`src/rtl/exu_oitf_if.sv`:
```
// Handshake bundle between EXU dispatch/write-back and the OITF.
// Optional macro OITF_PC_EN adds the ret_pc signal.
interface exu_oitf_if #(
   parameter int unsigned ITAG_W  = 1,
   parameter int unsigned RFIDX_W = 5,
   parameter int unsigned PC_W    = 32
) ();

   // Dispatch side
   logic               dis_ena;
   logic               dis_ready;
   logic [ITAG_W-1:0]  dis_ptr;
   logic               dis_rs1en;
   logic               dis_rs2en;
   logic               dis_rdwen;
   logic [RFIDX_W-1:0] dis_rs1idx;
   logic [RFIDX_W-1:0] dis_rs2idx;
   logic [RFIDX_W-1:0] dis_rdidx;
   logic [PC_W-1:0]    dis_pc;

   // Hazard results
   logic               oitfrd_match_disprs1;
   logic               oitfrd_match_disprs2;
   logic               oitfrd_match_disprd;

   // Retire side
   logic               ret_ena;
   logic [ITAG_W-1:0]  ret_ptr;
   logic [RFIDX_W-1:0] ret_rdidx;
   logic               ret_rdwen;
`ifdef OITF_PC_EN
   logic [PC_W-1:0]    ret_pc;
`endif

   logic               oitf_empty;

   // Dispatch / write-back logic
   modport master (
      output dis_ena, dis_rs1en, dis_rs2en, dis_rdwen,
      output dis_rs1idx, dis_rs2idx, dis_rdidx, dis_pc, ret_ena,
      input  dis_ready, dis_ptr,
      input  oitfrd_match_disprs1, oitfrd_match_disprs2, oitfrd_match_disprd,
      input  ret_ptr, ret_rdidx, ret_rdwen, oitf_empty
`ifdef OITF_PC_EN
      , input ret_pc
`endif
   );

   // The OITF itself
   modport slave (
      input  dis_ena, dis_rs1en, dis_rs2en, dis_rdwen,
      input  dis_rs1idx, dis_rs2idx, dis_rdidx, dis_pc, ret_ena,
      output dis_ready, dis_ptr,
      output oitfrd_match_disprs1, oitfrd_match_disprs2, oitfrd_match_disprd,
      output ret_ptr, ret_rdidx, ret_rdwen, oitf_empty
`ifdef OITF_PC_EN
      , output ret_pc
`endif
   );

endinterface

```
`src/rtl/exu_oitf.sv`:
```
// Outstanding Instruction Track FIFO: tracks long-pipe instructions from
// dispatch to in-order write-back and flags RAW/WAW hazards for dispatch.
// Optional macro OITF_PC_EN: store each entry's PC and drive ret_pc.
module exu_oitf #(
   parameter int unsigned OITF_DEPTH = 2,
   parameter int unsigned RFIDX_W    = 5,
   parameter int unsigned PC_W       = 32
) (
   input logic       clk,
   input logic       rst,
   exu_oitf_if.slave oitf
);

   localparam int unsigned      ItagW   = (OITF_DEPTH > 1) ? $clog2(OITF_DEPTH) : 1;
   localparam logic [ItagW-1:0] LastIdx = ItagW'(OITF_DEPTH - 1);

   // Pointers with wrap flags
   logic [ItagW-1:0] alc_ptr_q, alc_ptr_d;
   logic             alc_flg_q, alc_flg_d;
   logic [ItagW-1:0] ret_ptr_q, ret_ptr_d;
   logic             ret_flg_q, ret_flg_d;

   // Entry storage
   logic [OITF_DEPTH-1:0] vld_q, vld_d;
   logic [OITF_DEPTH-1:0] rdwen_q, rdwen_d;
   logic [RFIDX_W-1:0]    rdidx_q [OITF_DEPTH];
   logic [RFIDX_W-1:0]    rdidx_d [OITF_DEPTH];
`ifdef OITF_PC_EN
   logic [PC_W-1:0]       pc_q [OITF_DEPTH];
   logic [PC_W-1:0]       pc_d [OITF_DEPTH];
`else
   logic                  unused_dis_pc;
   assign unused_dis_pc = ^oitf.dis_pc;
`endif

   logic empty;
   logic full;
   logic alc_fire;
   logic ret_fire;

   assign empty    = (alc_ptr_q == ret_ptr_q) & (alc_flg_q == ret_flg_q);
   assign full     = (alc_ptr_q == ret_ptr_q) & (alc_flg_q != ret_flg_q);
   // Illegal requests are dropped; allocate and retire never hit the same slot.
   assign alc_fire = oitf.dis_ena & ~full;
   assign ret_fire = oitf.ret_ena & ~empty;

   // Next-state: allocate into alc_ptr, retire from ret_ptr, advance pointers
   always_comb begin
      alc_ptr_d = alc_ptr_q;
      alc_flg_d = alc_flg_q;
      ret_ptr_d = ret_ptr_q;
      ret_flg_d = ret_flg_q;
      vld_d     = vld_q;
      rdwen_d   = rdwen_q;
      rdidx_d   = rdidx_q;
`ifdef OITF_PC_EN
      pc_d      = pc_q;
`endif
      if (alc_fire) begin
         vld_d[alc_ptr_q]   = 1'b1;
         rdwen_d[alc_ptr_q] = oitf.dis_rdwen;
         rdidx_d[alc_ptr_q] = oitf.dis_rdidx;
`ifdef OITF_PC_EN
         pc_d[alc_ptr_q]    = oitf.dis_pc;
`endif
         if (alc_ptr_q == LastIdx) begin
            alc_ptr_d = '0;
            alc_flg_d = ~alc_flg_q;
         end else begin
            alc_ptr_d = alc_ptr_q + ItagW'(1);
         end
      end
      if (ret_fire) begin
         vld_d[ret_ptr_q] = 1'b0;
         if (ret_ptr_q == LastIdx) begin
            ret_ptr_d = '0;
            ret_flg_d = ~ret_flg_q;
         end else begin
            ret_ptr_d = ret_ptr_q + ItagW'(1);
         end
      end
   end

   // State registers, cleared asynchronously
   always_ff @(posedge clk or posedge rst) begin
      if (rst) begin
         alc_ptr_q <= '0;
         alc_flg_q <= 1'b0;
         ret_ptr_q <= '0;
         ret_flg_q <= 1'b0;
         vld_q     <= '0;
         rdwen_q   <= '0;
         for (int i = 0; i < OITF_DEPTH; i++) begin
            rdidx_q[i] <= '0;
`ifdef OITF_PC_EN
            pc_q[i]    <= '0;
`endif
         end
      end else begin
         alc_ptr_q <= alc_ptr_d;
         alc_flg_q <= alc_flg_d;
         ret_ptr_q <= ret_ptr_d;
         ret_flg_q <= ret_flg_d;
         vld_q     <= vld_d;
         rdwen_q   <= rdwen_d;
         for (int i = 0; i < OITF_DEPTH; i++) begin
            rdidx_q[i] <= rdidx_d[i];
`ifdef OITF_PC_EN
            pc_q[i]    <= pc_d[i];
`endif
         end
      end
   end

   // Hazard compare against registered entries only (no same-cycle bypass)
   logic hit_rs1;
   logic hit_rs2;
   logic hit_rd;
   always_comb begin
      hit_rs1 = 1'b0;
      hit_rs2 = 1'b0;
      hit_rd  = 1'b0;
      for (int i = 0; i < OITF_DEPTH; i++) begin
         hit_rs1 = hit_rs1 | (vld_q[i] & rdwen_q[i] & (rdidx_q[i] == oitf.dis_rs1idx));
         hit_rs2 = hit_rs2 | (vld_q[i] & rdwen_q[i] & (rdidx_q[i] == oitf.dis_rs2idx));
         hit_rd  = hit_rd  | (vld_q[i] & rdwen_q[i] & (rdidx_q[i] == oitf.dis_rdidx));
      end
   end

   // x0 is never a hazard
   assign oitf.oitfrd_match_disprs1 = oitf.dis_rs1en & (oitf.dis_rs1idx != '0) & hit_rs1;
   assign oitf.oitfrd_match_disprs2 = oitf.dis_rs2en & (oitf.dis_rs2idx != '0) & hit_rs2;
   assign oitf.oitfrd_match_disprd  = oitf.dis_rdwen & (oitf.dis_rdidx  != '0) & hit_rd;

   assign oitf.dis_ready  = ~full;
   assign oitf.dis_ptr    = alc_ptr_q;
   assign oitf.ret_ptr    = ret_ptr_q;
   assign oitf.oitf_empty = empty;
   assign oitf.ret_rdidx  = rdidx_q[ret_ptr_q];
   assign oitf.ret_rdwen  = rdwen_q[ret_ptr_q];
`ifdef OITF_PC_EN
   assign oitf.ret_pc     = pc_q[ret_ptr_q];
`endif

`ifndef SYNTHESIS
   // Dispatch must not allocate into a full FIFO
   dis_when_full_a : assert property (@(posedge clk) disable iff (rst)
      !(oitf.dis_ena && full))
      else $error("exu_oitf: dis_ena while full");

   // Write-back must not retire from an empty FIFO
   ret_when_empty_a : assert property (@(posedge clk) disable iff (rst)
      !(oitf.ret_ena && empty))
      else $error("exu_oitf: ret_ena while empty");
`endif

endmodule

```
`src/flat_wrapper.sv`:
```
// flat-port wrapper written by rule: the top's interface ports become plain ports
module exu_oitf_flat 
#(
   parameter int unsigned OITF_DEPTH = 2,
   parameter int unsigned RFIDX_W    = 5,
   parameter int unsigned PC_W       = 32
)
  (clk, rst, oitf_dis_ena, oitf_dis_rs1en, oitf_dis_rs2en, oitf_dis_rdwen, oitf_dis_rs1idx, oitf_dis_rs2idx, oitf_dis_rdidx, oitf_dis_pc, oitf_ret_ena, oitf_dis_ready, oitf_dis_ptr, oitf_oitfrd_match_disprs1, oitf_oitfrd_match_disprs2, oitf_oitfrd_match_disprd, oitf_ret_ptr, oitf_ret_rdidx, oitf_ret_rdwen, oitf_oitf_empty);
  exu_oitf_if #(.ITAG_W(1), .RFIDX_W(RFIDX_W), .PC_W(PC_W)) oitf_i ();
  input logic clk;
  input logic rst;
  input wire logic [$bits(oitf_i.dis_ena)-1:0] oitf_dis_ena;
  input wire logic [$bits(oitf_i.dis_rs1en)-1:0] oitf_dis_rs1en;
  input wire logic [$bits(oitf_i.dis_rs2en)-1:0] oitf_dis_rs2en;
  input wire logic [$bits(oitf_i.dis_rdwen)-1:0] oitf_dis_rdwen;
  input wire logic [$bits(oitf_i.dis_rs1idx)-1:0] oitf_dis_rs1idx;
  input wire logic [$bits(oitf_i.dis_rs2idx)-1:0] oitf_dis_rs2idx;
  input wire logic [$bits(oitf_i.dis_rdidx)-1:0] oitf_dis_rdidx;
  input wire logic [$bits(oitf_i.dis_pc)-1:0] oitf_dis_pc;
  input wire logic [$bits(oitf_i.ret_ena)-1:0] oitf_ret_ena;
  output wire logic [$bits(oitf_i.dis_ready)-1:0] oitf_dis_ready;
  output wire logic [$bits(oitf_i.dis_ptr)-1:0] oitf_dis_ptr;
  output wire logic [$bits(oitf_i.oitfrd_match_disprs1)-1:0] oitf_oitfrd_match_disprs1;
  output wire logic [$bits(oitf_i.oitfrd_match_disprs2)-1:0] oitf_oitfrd_match_disprs2;
  output wire logic [$bits(oitf_i.oitfrd_match_disprd)-1:0] oitf_oitfrd_match_disprd;
  output wire logic [$bits(oitf_i.ret_ptr)-1:0] oitf_ret_ptr;
  output wire logic [$bits(oitf_i.ret_rdidx)-1:0] oitf_ret_rdidx;
  output wire logic [$bits(oitf_i.ret_rdwen)-1:0] oitf_ret_rdwen;
  output wire logic [$bits(oitf_i.oitf_empty)-1:0] oitf_oitf_empty;
  assign oitf_i.dis_ena = oitf_dis_ena;
  assign oitf_i.dis_rs1en = oitf_dis_rs1en;
  assign oitf_i.dis_rs2en = oitf_dis_rs2en;
  assign oitf_i.dis_rdwen = oitf_dis_rdwen;
  assign oitf_i.dis_rs1idx = oitf_dis_rs1idx;
  assign oitf_i.dis_rs2idx = oitf_dis_rs2idx;
  assign oitf_i.dis_rdidx = oitf_dis_rdidx;
  assign oitf_i.dis_pc = oitf_dis_pc;
  assign oitf_i.ret_ena = oitf_ret_ena;
  assign oitf_dis_ready = oitf_i.dis_ready;
  assign oitf_dis_ptr = oitf_i.dis_ptr;
  assign oitf_oitfrd_match_disprs1 = oitf_i.oitfrd_match_disprs1;
  assign oitf_oitfrd_match_disprs2 = oitf_i.oitfrd_match_disprs2;
  assign oitf_oitfrd_match_disprd = oitf_i.oitfrd_match_disprd;
  assign oitf_ret_ptr = oitf_i.ret_ptr;
  assign oitf_ret_rdidx = oitf_i.ret_rdidx;
  assign oitf_ret_rdwen = oitf_i.ret_rdwen;
  assign oitf_oitf_empty = oitf_i.oitf_empty;
  exu_oitf #(.OITF_DEPTH(OITF_DEPTH), .RFIDX_W(RFIDX_W), .PC_W(PC_W)) u_core (.clk(clk), .rst(rst), .oitf(oitf_i));
endmodule
```
`config.mk`:
```
export PLATFORM = ihp-sg13g2
export DESIGN_NAME = exu_oitf_flat
export DESIGN_NICKNAME = d
export VERILOG_FILES = /design/src/rtl/exu_oitf_if.sv /design/src/rtl/exu_oitf.sv /design/src/flat_wrapper.sv
export SDC_FILE = /design/constraint.sdc
export NUM_CORES = 1
export LEC_CHECK = 0
export ABC_AREA = 0
export BUFFER_PORTS_ARGS = -buffer_cell sg13g2_buf_4
export CORE_MARGIN = 20
export CORE_UTILIZATION = 35
export DETAILED_ROUTE_END_ITERATION = 7
export GPL_TIMING_DRIVEN = 0
export PLACE_DENSITY = 0.62
export SETUP_SLACK_MARGIN = 0.15
export SLEW_MARGIN = 5
export SYNTH_ARGS = -nofsm -noshare
export SYNTH_HDL_FRONTEND = slang
export SYNTH_SLANG_ARGS = --single-unit
```
`constraint.sdc`:
```
create_clock -name clk -period 1.14 [get_ports clk]
set_input_delay 0.057 -clock clk [delete_from_list [all_inputs] [get_ports clk]]
set_output_delay 0.057 -clock clk [all_outputs]
set_load 0.005 [all_outputs]
```
### Word-level counts from Yosys, hierarchy flattened

Index checks and enable logic that the tools add are counted.

| word-level totals | value |
|---|---|
| register bits after elaboration | 18 |
| bits of input ports | 54 |
| output and inout bits | 13 |
| word-level logic and storage cells | 81 |

| cells by class | value |
|---|---|
| $add $sub $neg | 2 |
| magnitude comparators | 7 |
| equal/unequal tests | 9 |
| multiplexer cells | 17 |
| bitwise logic cells | 30 |
| reductions and logical operators | 8 |

Operators by type and width:

| operator | count |
|---|---|
| 5-bit equality test | 6 |
| 5-bit 2-to-1 mux | 4 |
| 1-bit bitwise AND | 18 |
| 5-bit nonzero test | 3 |
| 10-bit bitwise mux | 1 |
| 1-bit 2-to-1 mux | 6 |
| 5-bit demux with 1-bit select | 1 |
| 2-bit >= comparator, second input constant | 2 |
| 1-bit by 2-bit less-than comparator with 1-bit output, second input constant | 2 |
| 2-bit 2-to-1 mux | 2 |
| 1-bit NOT | 4 |
| 1-bit NOT with 2-bit output | 2 |
| 2-bit AND reduction | 2 |
| 1-bit logical AND | 3 |
| 1-bit OR | 3 |
| 1-bit adder, second input constant | 2 |
| 2-bit bitwise AND | 1 |
| 2-bit bitwise mux | 1 |
| 1-bit demux with 1-bit select | 2 |
| 1-bit equality test | 2 |
| 1-bit >= comparator, second input constant | 2 |
| 2-bit by 1-bit less-than comparator with 1-bit output, second input constant | 1 |
| 2-bit NOT | 1 |
| 2-bit OR | 1 |
| 1-bit inequality test | 1 |

### Depth between registers and ports, before layout

Gate-level depths: netlist of run 1.

| logic depth | value |
|---|---|
| word-level depth | 8 |
| gate-level depth with buffers | 6 |
| gate-level depth less buffers | 4 |

### Least setup slack after synthesis of run 1

No wires, ideal clock.

| path | value |
|---|---|
| path kind | register -> register |
| start | register u_core.ret_ptr_q (netlist: u_core.oitf.ret_ptr) |
| end | register u_core.rdidx_q[5] in the netlist's numbering |
| setup time | 122 ps |
| arrival | 897 ps |
| data required time | 1018 ps |
| setup slack | 121 ps |
| cell stages (with the launch flop) | 7 |
| path buffers | 2 |
| clock period less this slack | 1019 ps |
| cells stage by stage | dfrbpq_1 > buf_16 > xor2_1 > o21ai_1 > or2_1 > buf_4 > mux2_1 |

| between the ends | value |
|---|---|
| longest elaborated chain between the ends | 4 |

Ends and longest elaborated chain:

| what | RTL line | text |
|---|---|---|
| from (decl) | exu_oitf.sv:20 | `logic [ItagW-1:0] ret_ptr_q, ret_ptr_d;` |
| from (signal assigned) | exu_oitf.sv:102 | `ret_ptr_q <= ret_ptr_d;` |
| 1-bit equality test | exu_oitf.sv:42 | `assign full = (alc_ptr_q == ret_ptr_q) & (alc_flg_q != ret_flg_q);` |
| 1-bit bitwise AND | exu_oitf.sv:42 |  |
| 1-bit NOT | exu_oitf.sv:44 | `assign alc_fire = oitf.dis_ena & ~full;` |
| 1-bit bitwise AND | exu_oitf.sv:44 |  |
| to (signal, indexed assignment) | exu_oitf.sv:107 | `rdidx_q[i] <= rdidx_d[i];` |
| to (decl) | exu_oitf.sv:26 | `logic [RFIDX_W-1:0] rdidx_q [OITF_DEPTH];` |

Every way passes these cells.
A chain may end at the register's enable or synchronous reset.

### Worst setup path after layout of run 1

| path | value |
|---|---|
| start | register u_core.ret_ptr_q (netlist: u_core.oitf.ret_ptr) |
| end | register u_core.alc_ptr_q (netlist: u_core.oitf.dis_ptr) |

| between the ends | value |
|---|---|
| longest elaborated chain between the ends | 4 |

Ends and longest elaborated chain:

| what | RTL line | text |
|---|---|---|
| 1-bit equality test | exu_oitf.sv:42 |  |
| 1-bit bitwise AND | exu_oitf.sv:42 |  |
| 1-bit NOT | exu_oitf.sv:44 |  |
| 1-bit bitwise AND | exu_oitf.sv:44 |  |
| to (signal assigned) | exu_oitf.sv:100 | `alc_ptr_q <= alc_ptr_d;` |
| to (decl) | exu_oitf.sv:18 | `logic [ItagW-1:0] alc_ptr_q, alc_ptr_d;` |

Every way passes these cells.

==> results of run 1 <==
-- layout make-up --
cell class / instances / area [µm²]
buffer: 3 / 92.5
clock inverter: 2 / 10.9
multi-input combinational: 86 / 1260
sequential: 18 / 902
timing repair buffer: 62 / 764
inverter: 4 / 21.8
clock buffer: 6 / 79.8
fill: 344 / 2790
-- cell families (layout without fill, tap and decap cells) --
family	count (synthesis)	after routing
XOR/XNOR	37	37
AND/OR/NAND/NOR	21	21
multiplexers	18	18
flip-flops	18	18
AO/OA/AOI/OAI	10	10
buffers and inverters	7	77
-- per-layer routing --
layer | GRT usage [%] | share of wire (%)
Metal2 | 13.9 | 53
Metal3 | 8.34 | 45
Metal4 | 0 | 1.8
Metal5 | 0 | 0
-- metrics by stage --
stage | total power, mW | setup WS (ps) | cells
global placement | 3.19 | 92.4 | 145
CTS | 3.93 | 47.3 | 176
global route | 4.31 | -33.9 | 181
finish | 4.08 | 13.0 | 181
floorplan | 2.59 | 144 | 111
detailed placement | 3.23 | -195 | 148
-- worst max-delay path: stages, from the launching register on --
cell and delay (ps):
dfrbpq_2 200, buf_16 80, buf_16 70, xor2_1 120
o21ai_1 140, buf_1 100, buf_1 60, buf_1 60
buf_1 70, xnor2_1 90
-- cell usage in the layout (no fill, tap or decap), types with 2 or more instances in the layout --
| master | instances |
|---|---|
| nor4_2 | 5 |
| nor2_2 | 3 |
| a21oi_1 | 4 |
| mux2_2 | 6 |
| mux2_1 | 12 |
| dfrbpq_1 | 7 |
| buf_2 | 2 |
| xnor2_1 | 10 |
| buf_8 | 4 |
| buf_16 | 2 |
| inv_1 | 6 |
| dfrbpq_2 | 11 |
| or4_1 | 3 |
| buf_1 | 25 |
| xor2_1 | 27 |
| buf_4 | 38 |
| o21ai_1 | 5 |
| nand4_1 | 6 |
-- repair_timing --
action | in CTS | in global routing
gates cloned | 0 | 0
setup endpoints to repair | 27 | 27
resized for setup | 23 | 4
setup buffers | 20 | 5
pin swaps | 18 | 9
-- path summary, 6_finish.rpt --
kind	slack, ps	end	cells past startpoint	startpoint
setup / recovery	10	u_core.oitf.dis_ptr	9	u_core.oitf.ret_ptr
min in group asynchronous	160	u_core.rdidx_q[9]	2	rst
hold / removal	80	u_core.rdwen_q[1]	2	oitf_dis_rdwen
hold reg to reg	320	u_core.alc_flg_q	1	u_core.alc_flg_q
max in group asynchronous	390	u_core.rdidx_q[2]	4	rst
setup reg to reg	10	u_core.oitf.dis_ptr	9	u_core.oitf.ret_ptr
-- registers in the layout, summed over array words and instances, names as in the netlist --
| signal | cells |
|---|---|
| u_core.rdidx_q | 10 |
| u_core.rdwen_q | 2 |
| u_core.vld_q | 2 |
| u_core.alc_flg_q | 1 |
| u_core.oitf.dis_ptr | 1 |
| u_core.oitf.ret_ptr | 1 |
| u_core.ret_flg_q | 1 |
-- where the power goes --
part           internal, mW  switching (mW)
combinational          1.35           0.743
sequential             1.36           0.315
clock                 0.176           0.146
==> flow_summary.ini, run 1 <==
[run_status]
outcome = completed

[global_routing]
grt_pass1_vias = 1142
track_usage_pct = 5.39
grt_pass1_wl_um = 8150
globalRouteOverflowTotal = 0
grt_max_degree = 9
grt_antenna_before_repair = 0

[placement]
post_dp_cell_area_um2 = 2690
gp_congestion = 0.515
dpl.hpwl_um = 3840
port_buffers = 34

[clocking]
clock_latency_ps = 190
cts_tree = done
holdBufCountCts = 0
clk_path_buf_depth = 2
path_clk_slew_ps = 40
htree_levels = 2
cts_buffers = 5
cts.sinks = 18
cts_root_buf = buf_4

[drt]
wirelength_um = 5300
antenna_left = 0
remaining_drc_errors = 0
viasPerCell = 5.90
drt-metal2-wl_um = 2830
dr_wl_metal3_um = 2370
vias = 1068
drt_iter0_drc = 56
drt-pass1-iter-count = 4
wl_per_cell_um = 29.3
wl_metal4_um = 93

[timing]
period_share_pct = 98.9
setup_tns_ps = 0
fin_skew_ps = 4.14
rsz0062_at_grt = yes
whs_ps = 75.2
drv_fanout = 0
slew-limit-headroom_pct = 90.3
fin_crit_ps = 1130
report.final.slew_viol_count = 0
max_freq_ghz = 0.887
worstMarginPinSlew_ps = 242
final_hold_viol_count = 0
finalSetupViolCount = 0

[floorplan]
num_tap_cells = 0
core_area_um2 = 5910
num_rows = 20
die_w_um = 119
pin_count = 67
dieArea_um2 = 14100
die_y_um = 119
start_util_pct = 36.6

[synthesis]
syn_avg_cell_area_um2 = 19.5
syn_area_um2 = 2170
yosys-top-cells-area = dfrbpq_1 (41%), xor2_1 (18%), mux2_1 (10%), xnor2_1 (6.7%), mux2_2 (5.5%)
yosys_warnings = 1
synth.top_cells.by_count = xor2_1 (27), dfrbpq_1 (18), mux2_1 (12)
synth_compound_area_share_pct = 4.19
synth_comb_area_leader = XOR/XNOR gates
synthMostInstantiatedCell = xor2_1
post-synth-top-area-cell = dfrbpq_1
ys_types = 17
synthMuxAreaShare_pct = 15.6
synth_xor_area_share_pct = 24.8
synthCells = 111
synth_nets = 165
synthSimpleGateAreaFrac_pct = 10.3
ys_seq_area_share_pct = 40.7
ys_ff_latch = 18
yosysTopAreaCellShare_pct = 40.7
synth_flop_cell = dfrbpq_1

[worst_setup_path]
worstPathRequired_ps = 1200
arrival_ps = 1190
cp_max_fo = 3
worstSetupEndpointType = flop
critPathLaunchType = flop
path_class = reg -> reg

[layout]
final_net_count = 234
final_core_util_pct = 52.9
synthToLayoutAreaGrowth_pct = 44.5
final_layout_size_suffix_gt1_share_pct = 39.8
antenna_cells = 0
final_cell_area_um2 = 3130

[power_and_ir_drop]
peakVddDrop_mv = 7.88
powerDensity_nw_per_um2 = 1300
p_leak_nw = 196

[run]
maxCapViolations = 0

[min_path]
hp-class = in -> reg
Note: power is estimated with default switching activity, not from simulation.
==> run 2, diff against run 1 <==
clock period = 1.4 ns   (was 1.14 ns; I/O delays follow)
==> run 2 against run 1 <==
Hold slack gained 8.5 ps. Die area unchanged. Largest cell class unchanged. Cell area decreased by 9.8%. Combinational power decreased by 36%. Register-to-register slack gained 250 ps. Clock skew down 1.2 ps. Via count shrank 9.8%. Sequential share of layout area grew 2.6 points. Critical endpoint is now oitf_oitfrd_match_disprd. Critical path type is now reg -> out. Utilization fell by 5.2 points.
==> flow_summary.ini, run 2 (same netlist as run 1, synthesis figures left out) <==
[worst_setup_path]
timing.rr.start = u_core.oitf.ret_ptr
cp_max_fo = 5
crit_buf_inv = 1
crit_path_top_delay_cell = dfrbpq_1
cp_top_family = simple AND/OR/NAND/NOR gates
arrival_ps = 1100
cpPeakStageDelay_ps = 250
critPathLaunchType = flop
crit_chain = xor2_1 > nor4_1 > nand4_1 > a21oi_1 > buf_4
worstPathRequired_ps = 1330
rrSetupSlack_ps = 260
ff2ff_path_depth = 7
worstSetupEndpointType = output pin
r2r_end = u_core.rdidx_q[2]
path_class = reg -> out

[timing]
fin_crit_ps = 1170
fin_skew_ps = 2.90
worstMarginPinSlew_ps = 249
finalWorstSetupSlack_ps = 227
report.final.slew_viol_count = 0
slew-limit-headroom_pct = 90.1
period_share_pct = 83.8
setup_tns_ps = 0
final_hold_viol_count = 0
rsz0062_at_grt = no
max_freq_ghz = 0.853
finalSetupViolCount = 0
drv_fanout = 0

[drt]
wl_per_cell_um = 30.0
viasPerCell = 6.09
antenna_left = 0
wl_metal4_um = 55
vias = 963
remaining_drc_errors = 0
drt_iter0_drc = 34
wirelength_um = 4730
dr_wl_metal3_um = 2310
drt-metal2-wl_um = 2370
drt-pass1-iter-count = 4

[clocking]
path_clk_slew_ps = 40
cts.sinks = 18
clock_latency_ps = 190
htree_levels = 2
holdBufCountCts = 0
cts_tree = done
cts_root_buf = buf_4
clk_path_buf_depth = 2
cts_buffers = 5

[layout]
layout.cells.non_filler = 158
final_layout_size_suffix_gt1_share_pct = 33.5
final_net_count = 212
reg_top3 = u_core.rdidx_q (10), u_core.rdwen_q (2), u_core.vld_q (2)
largest_register_ffs = 10
regMostFlops = u_core.rdidx_q
synthToLayoutAreaGrowth_pct = 30.3
layout_commonest_cell = buf_4
final_cell_mix = buf_4 (40), xor2_1 (27), dfrbpq_1 (15), mux2_1 (12), xnor2_1 (10)
antenna_cells = 0

[min_path]
holdPathStages = 2
min_from = oitf_dis_rdwen
hp-class = in -> reg
min_to = u_core.rdwen_q[1]

[power_and_ir_drop]
peakVddDrop_mv = 9.41
finalPower_mw = 2.95
powerDensity_nw_per_um2 = 1050
p_leak_nw = 212

[run_status]
outcome = completed

[floorplan]
num_tap_cells = 0
die_w_um = 119
pin_count = 67
core_area_um2 = 5910
num_rows = 20
start_util_pct = 36.6
dieArea_um2 = 14100
die_y_um = 119

[placement]
dpl.hpwl_um = 3760
place_inst = 148
port_buffers = 34
dp_slack_ps = 12.1
gp_congestion = 0.537

[global_routing]
grt_antenna_before_repair = 0
grt_pass1_vias = 1031
grt_max_degree = 9
globalRouteOverflowTotal = 0
track_usage_pct = 4.69
grt_pass1_wl_um = 7060

[run]
maxCapViolations = 0
## run 2: changes by cell type in the layout (fill, tap and decap cells not counted), moves of 2 or more
| cell | before | now |
|---|---|---|
| buf_1 | 25 | 5 |
| dfrbpq_2 | 11 | 3 |
| nor2_2 | 3 | 0 |
| dfrbpq_1 | 7 | 15 |
| buf_8 | 4 | 2 |
| nor4_2 | 5 | 0 |
| buf_4 | 38 | 40 |
| buf_2 | 2 | 0 |
| nor2_1 | 0 | 3 |
| nor4_1 | 1 | 6 |
## run 2: worst max-delay path by stage
| stage | startpoint | to | cells past startpoint |
|---|---|---|---|
| 6_report | u_core.rdidx_q[0] | oitf_oitfrd_match_disprd | 5 |
| 5_1_grt | u_core.rdidx_q[9] | oitf_oitfrd_match_disprs1 | 5 |
| 4_1_cts | u_core.oitf.ret_ptr | u_core.rdidx_q[2] | 7 |
| 3_5_place_dp | u_core.oitf.ret_ptr | u_core.rdidx_q[2] | 7 |
| 3_3_place_gp | u_core.oitf.ret_ptr | u_core.rdidx_q[6] | 6 |
| 2_1_floorplan | u_core.oitf.ret_ptr | u_core.rdidx_q[5] | 6 |
## run 2: timing repair
item,CTS,global route
hold endpoints to repair,0,0
gates resized for setup,2,6
pin swaps,1,1
setup endpoints to repair,17,17
setup buffers,1,2
## run 2: worst register-to-register path, stage delays in order, from the launching register on
cell      delay [ps]
dfrbpq_2         210
buf_16            80
buf_8             80
xor2_1           150
nand2b_2         130
nand3_1          130
buf_8            130
mux2_1           130
## run 2: final cells by class
class	count	area, µm²
multi-input cells	86	1190
plain buffers	3	83.5
repair buffers	40	553
clock buffers	5	72.6
fillers	354	3090
flip-flops and latches	18	887
inverters	4	21.8
clock inverters	2	10.9
## run 2: per-layer routing
| metal | up-vias | global-route usage (%) | part of all wire (%) |
|---|---|---|---|
| Metal4 | 0 | 0 | 1.2 |
| Metal5 | - | 0 | 0 |
| Metal3 | 13 | 7.98 | 49 |
| Metal2 | 451 | 11.1 | 50 |
| Metal1 | 499 | - | - |
## run 2: power by group
part	internal, mW	total, mW	switching, mW
logic	0.888	1.33	0.438
clock network	0.135	0.258	0.122
registers	1.08	1.37	0.287
## run 2: per-stage QoR
step	utilization (%)	hold slack [ps]	instance area [µm²]
2_1_floorplan	-	199	2170
3_3_place_gp	45.0	277	2660
3_5_place_dp	45.3	274	2680
4_1_cts	47.0	79.1	2780
5_1_grt	47.7	75.5	2820
6_report	47.7	83.7	2820
==> run 3, diff against run 2 <==
ABC_AREA = 1   (was 0)
clock period = 1.1 ns   (was 1.4 ns; I/O delays follow)
==> run 3 against run 2 <==
Non-clock buffer count grew 17. Largest cell class unchanged. Die area increased by 3.5%. Register-to-register slack worse by 80 ps.
==> flow_summary.ini, run 3 <==
[synthesis]
synthCells = 170
yosys-top-cells-area = dfrbpq_1 (39%), nand2_1 (14%), xnor2_1 (13%), o21ai_1 (6.4%), nor2_1 (5.4%)
synth_nets = 224
ys_types = 18
synth_comb_area_leader = simple AND/OR/NAND/NOR gates
synthSimpleGateAreaFrac_pct = 25.8
synthMuxAreaShare_pct = 2.38
post-synth-top-area-cell = dfrbpq_1
syn_avg_cell_area_um2 = 13.4
synth_compound_area_share_pct = 9.54
ys_seq_area_share_pct = 38.6
synth_flop_cell = dfrbpq_1
ys_ff_latch = 18
synth_xor_area_share_pct = 17.8
synth.top_cells.by_count = nand2_1 (43), xnor2_1 (20), dfrbpq_1 (18), inv_1 (18), nor2_1 (17)
synthMostInstantiatedCell = nand2_1
syn_area_um2 = 2280
yosys_warnings = 1
yosysTopAreaCellShare_pct = 38.6

[layout]
synthToLayoutAreaGrowth_pct = 40.0
final_layout_size_suffix_gt1_share_pct = 34.6
final_cell_area_um2 = 3200
antenna_cells = 0
regMostFlops = u_core.rdidx_q
largest_register_ffs = 10
layout.cells.non_filler = 234
final_net_count = 288
final_cell_mix = buf_4 (41), nand2_1 (38), xnor2_1 (20), buf_1 (18), inv_1 (17)
reg_top3 = u_core.rdidx_q (10), u_core.rdwen_q (2), u_core.vld_q (2)
final_core_util_pct = 52.7
layout_commonest_cell = buf_4

[clocking]
cts_tree = done
cts.sinks = 18
path_clk_slew_ps = 40
clk_path_buf_depth = 2
cts_buffers = 5
clock_latency_ps = 190
cts_root_buf = buf_4
holdBufCountCts = 0
htree_levels = 2

[timing]
report.final.slew_viol_count = 0
slew-limit-headroom_pct = 89.8
whs_ps = 65.0
rsz0062_at_grt = yes
final_hold_viol_count = 0
fin_crit_ps = 976
fin_skew_ps = 5.02
max_freq_ghz = 1.02
worstMarginPinSlew_ps = 256
period_share_pct = 88.7
finalSetupViolCount = 0
drv_fanout = 0

[worst_setup_path]
path_class = reg -> out
startpoint = u_core.rdidx_q[2]
r2r_end = u_core.rdidx_q[8]
timing.rr.start = u_core.oitf.dis_ptr
cp_max_fo = 5
critPathLaunchType = flop
ff2ff_path_depth = 6
arrival_ps = 920
worstPathRequired_ps = 1040
rrSetupSlack_ps = 180
worstSetupEndpointType = output pin

[drt]
vias = 1341
wirelength_um = 5780
drt_iter0_drc = 76
drt-pass1-iter-count = 4
antenna_left = 0
remaining_drc_errors = 0
wl_per_cell_um = 24.7
viasPerCell = 5.73

[min_path]
hp-class = in -> reg
min_to = u_core.rdwen_q[0]
min_from = oitf_dis_rdwen
holdPathStages = 3

[global_routing]
grt_antenna_before_repair = 0
grt_pass1_vias = 1295
track_usage_pct = 5.51
grt_max_degree = 9
grt_pass1_wl_um = 8560
globalRouteOverflowTotal = 0

[floorplan]
start_util_pct = 37.7
core_area_um2 = 6060
dieArea_um2 = 14600
num_tap_cells = 0
die_w_um = 121
die_y_um = 121
pin_count = 67
num_rows = 20

[placement]
place_inst = 209
post_dp_cell_area_um2 = 2810
gp_congestion = 0.508
dpl.hpwl_um = 4400
port_buffers = 34

[power_and_ir_drop]
peakVddDrop_mv = 13.0
p_leak_nw = 198
powerDensity_nw_per_um2 = 1200
finalPower_mw = 3.82

[run]
maxCapViolations = 0

[run_status]
outcome = completed
## run 3: cell types whose count changed after synthesis, sizes merged, moves of 5 or more
cell | before | now
nand2 | 0 | 44
xor2 | 27 | 8
mux2 | 18 | 3
inv | 4 | 18
nor2 | 3 | 17
o21ai | 5 | 16
xnor2 | 10 | 20
nand4 | 6 | 1
## run 3: repair_timing
item / 4_1_cts / 5_1_grt
setup endpoints to repair: 23 / 22
resized for setup: 33 / 14
setup buffers: 11 / 7
gates cloned: 0 / 0
pin swaps: 17 / 16
## run 3: worst max-delay path by stage
stage                     cells past startpoint                        end  slack [ps]
after floorplan                               5           u_core.alc_flg_q         240
after global routing                          6   oitf_oitfrd_match_disprd          40
after global placement                        5           u_core.alc_flg_q          70
final                                         6   oitf_oitfrd_match_disprd         120
after CTS                                     6  oitf_oitfrd_match_disprs1         120
after detailed placement                      6          u_core.rdwen_q[1]        -160
## run 3: cell families after synthesis
| group | after synthesis |
|---|---|
| xor+xnor | 28 |
| simple gates | 76 |
| flops | 18 |
| buf+inv | 21 |
| mux | 3 |
| compound gates | 24 |
## run 3: area by class of cell
cell class	count	area [µm²]
timing repair buffer	57	728
sequential	18	911
multi-input combinational	131	1330
buffer	3	38.1
clock inverter	2	10.9
fill	365	2860
clock buffer	5	72.6
inverter	18	107
## run 3: routing by layer
metal	share of wire, %	vias up	wire length, µm	global-route usage (%)
Metal1	-	683	-	-
Metal2	47	618	2740	12.8
Metal3	47	40	2740	9.23
Metal4	5.1	0	296	0.464
Metal5	0	-	0	0
## run 3: worst max-delay path: stages (launching register included)
cell	delay, ps
dfrbpq_2	240
xnor2_1	130
nand2_2	70
nor2_2	70
nand2_2	50
a21oi_2	80
buf_4	100
## run 3: where the power goes
group | internal, mW | total, mW | switching, mW
Sequential | 1.39 | 1.66 | 0.267
Clock | 0.172 | 0.329 | 0.156
Combinational | 1.01 | 1.83 | 0.822
## run 3: metrics by stage
stage / TNS, ps / setup slack [ps]
final: 0 / 124
after floorplan: 0 / 236
after CTS: 0 / 123
after global routing: 0 / 43.3
after detailed placement: -1480 / -162
after global placement: 0 / 71.9
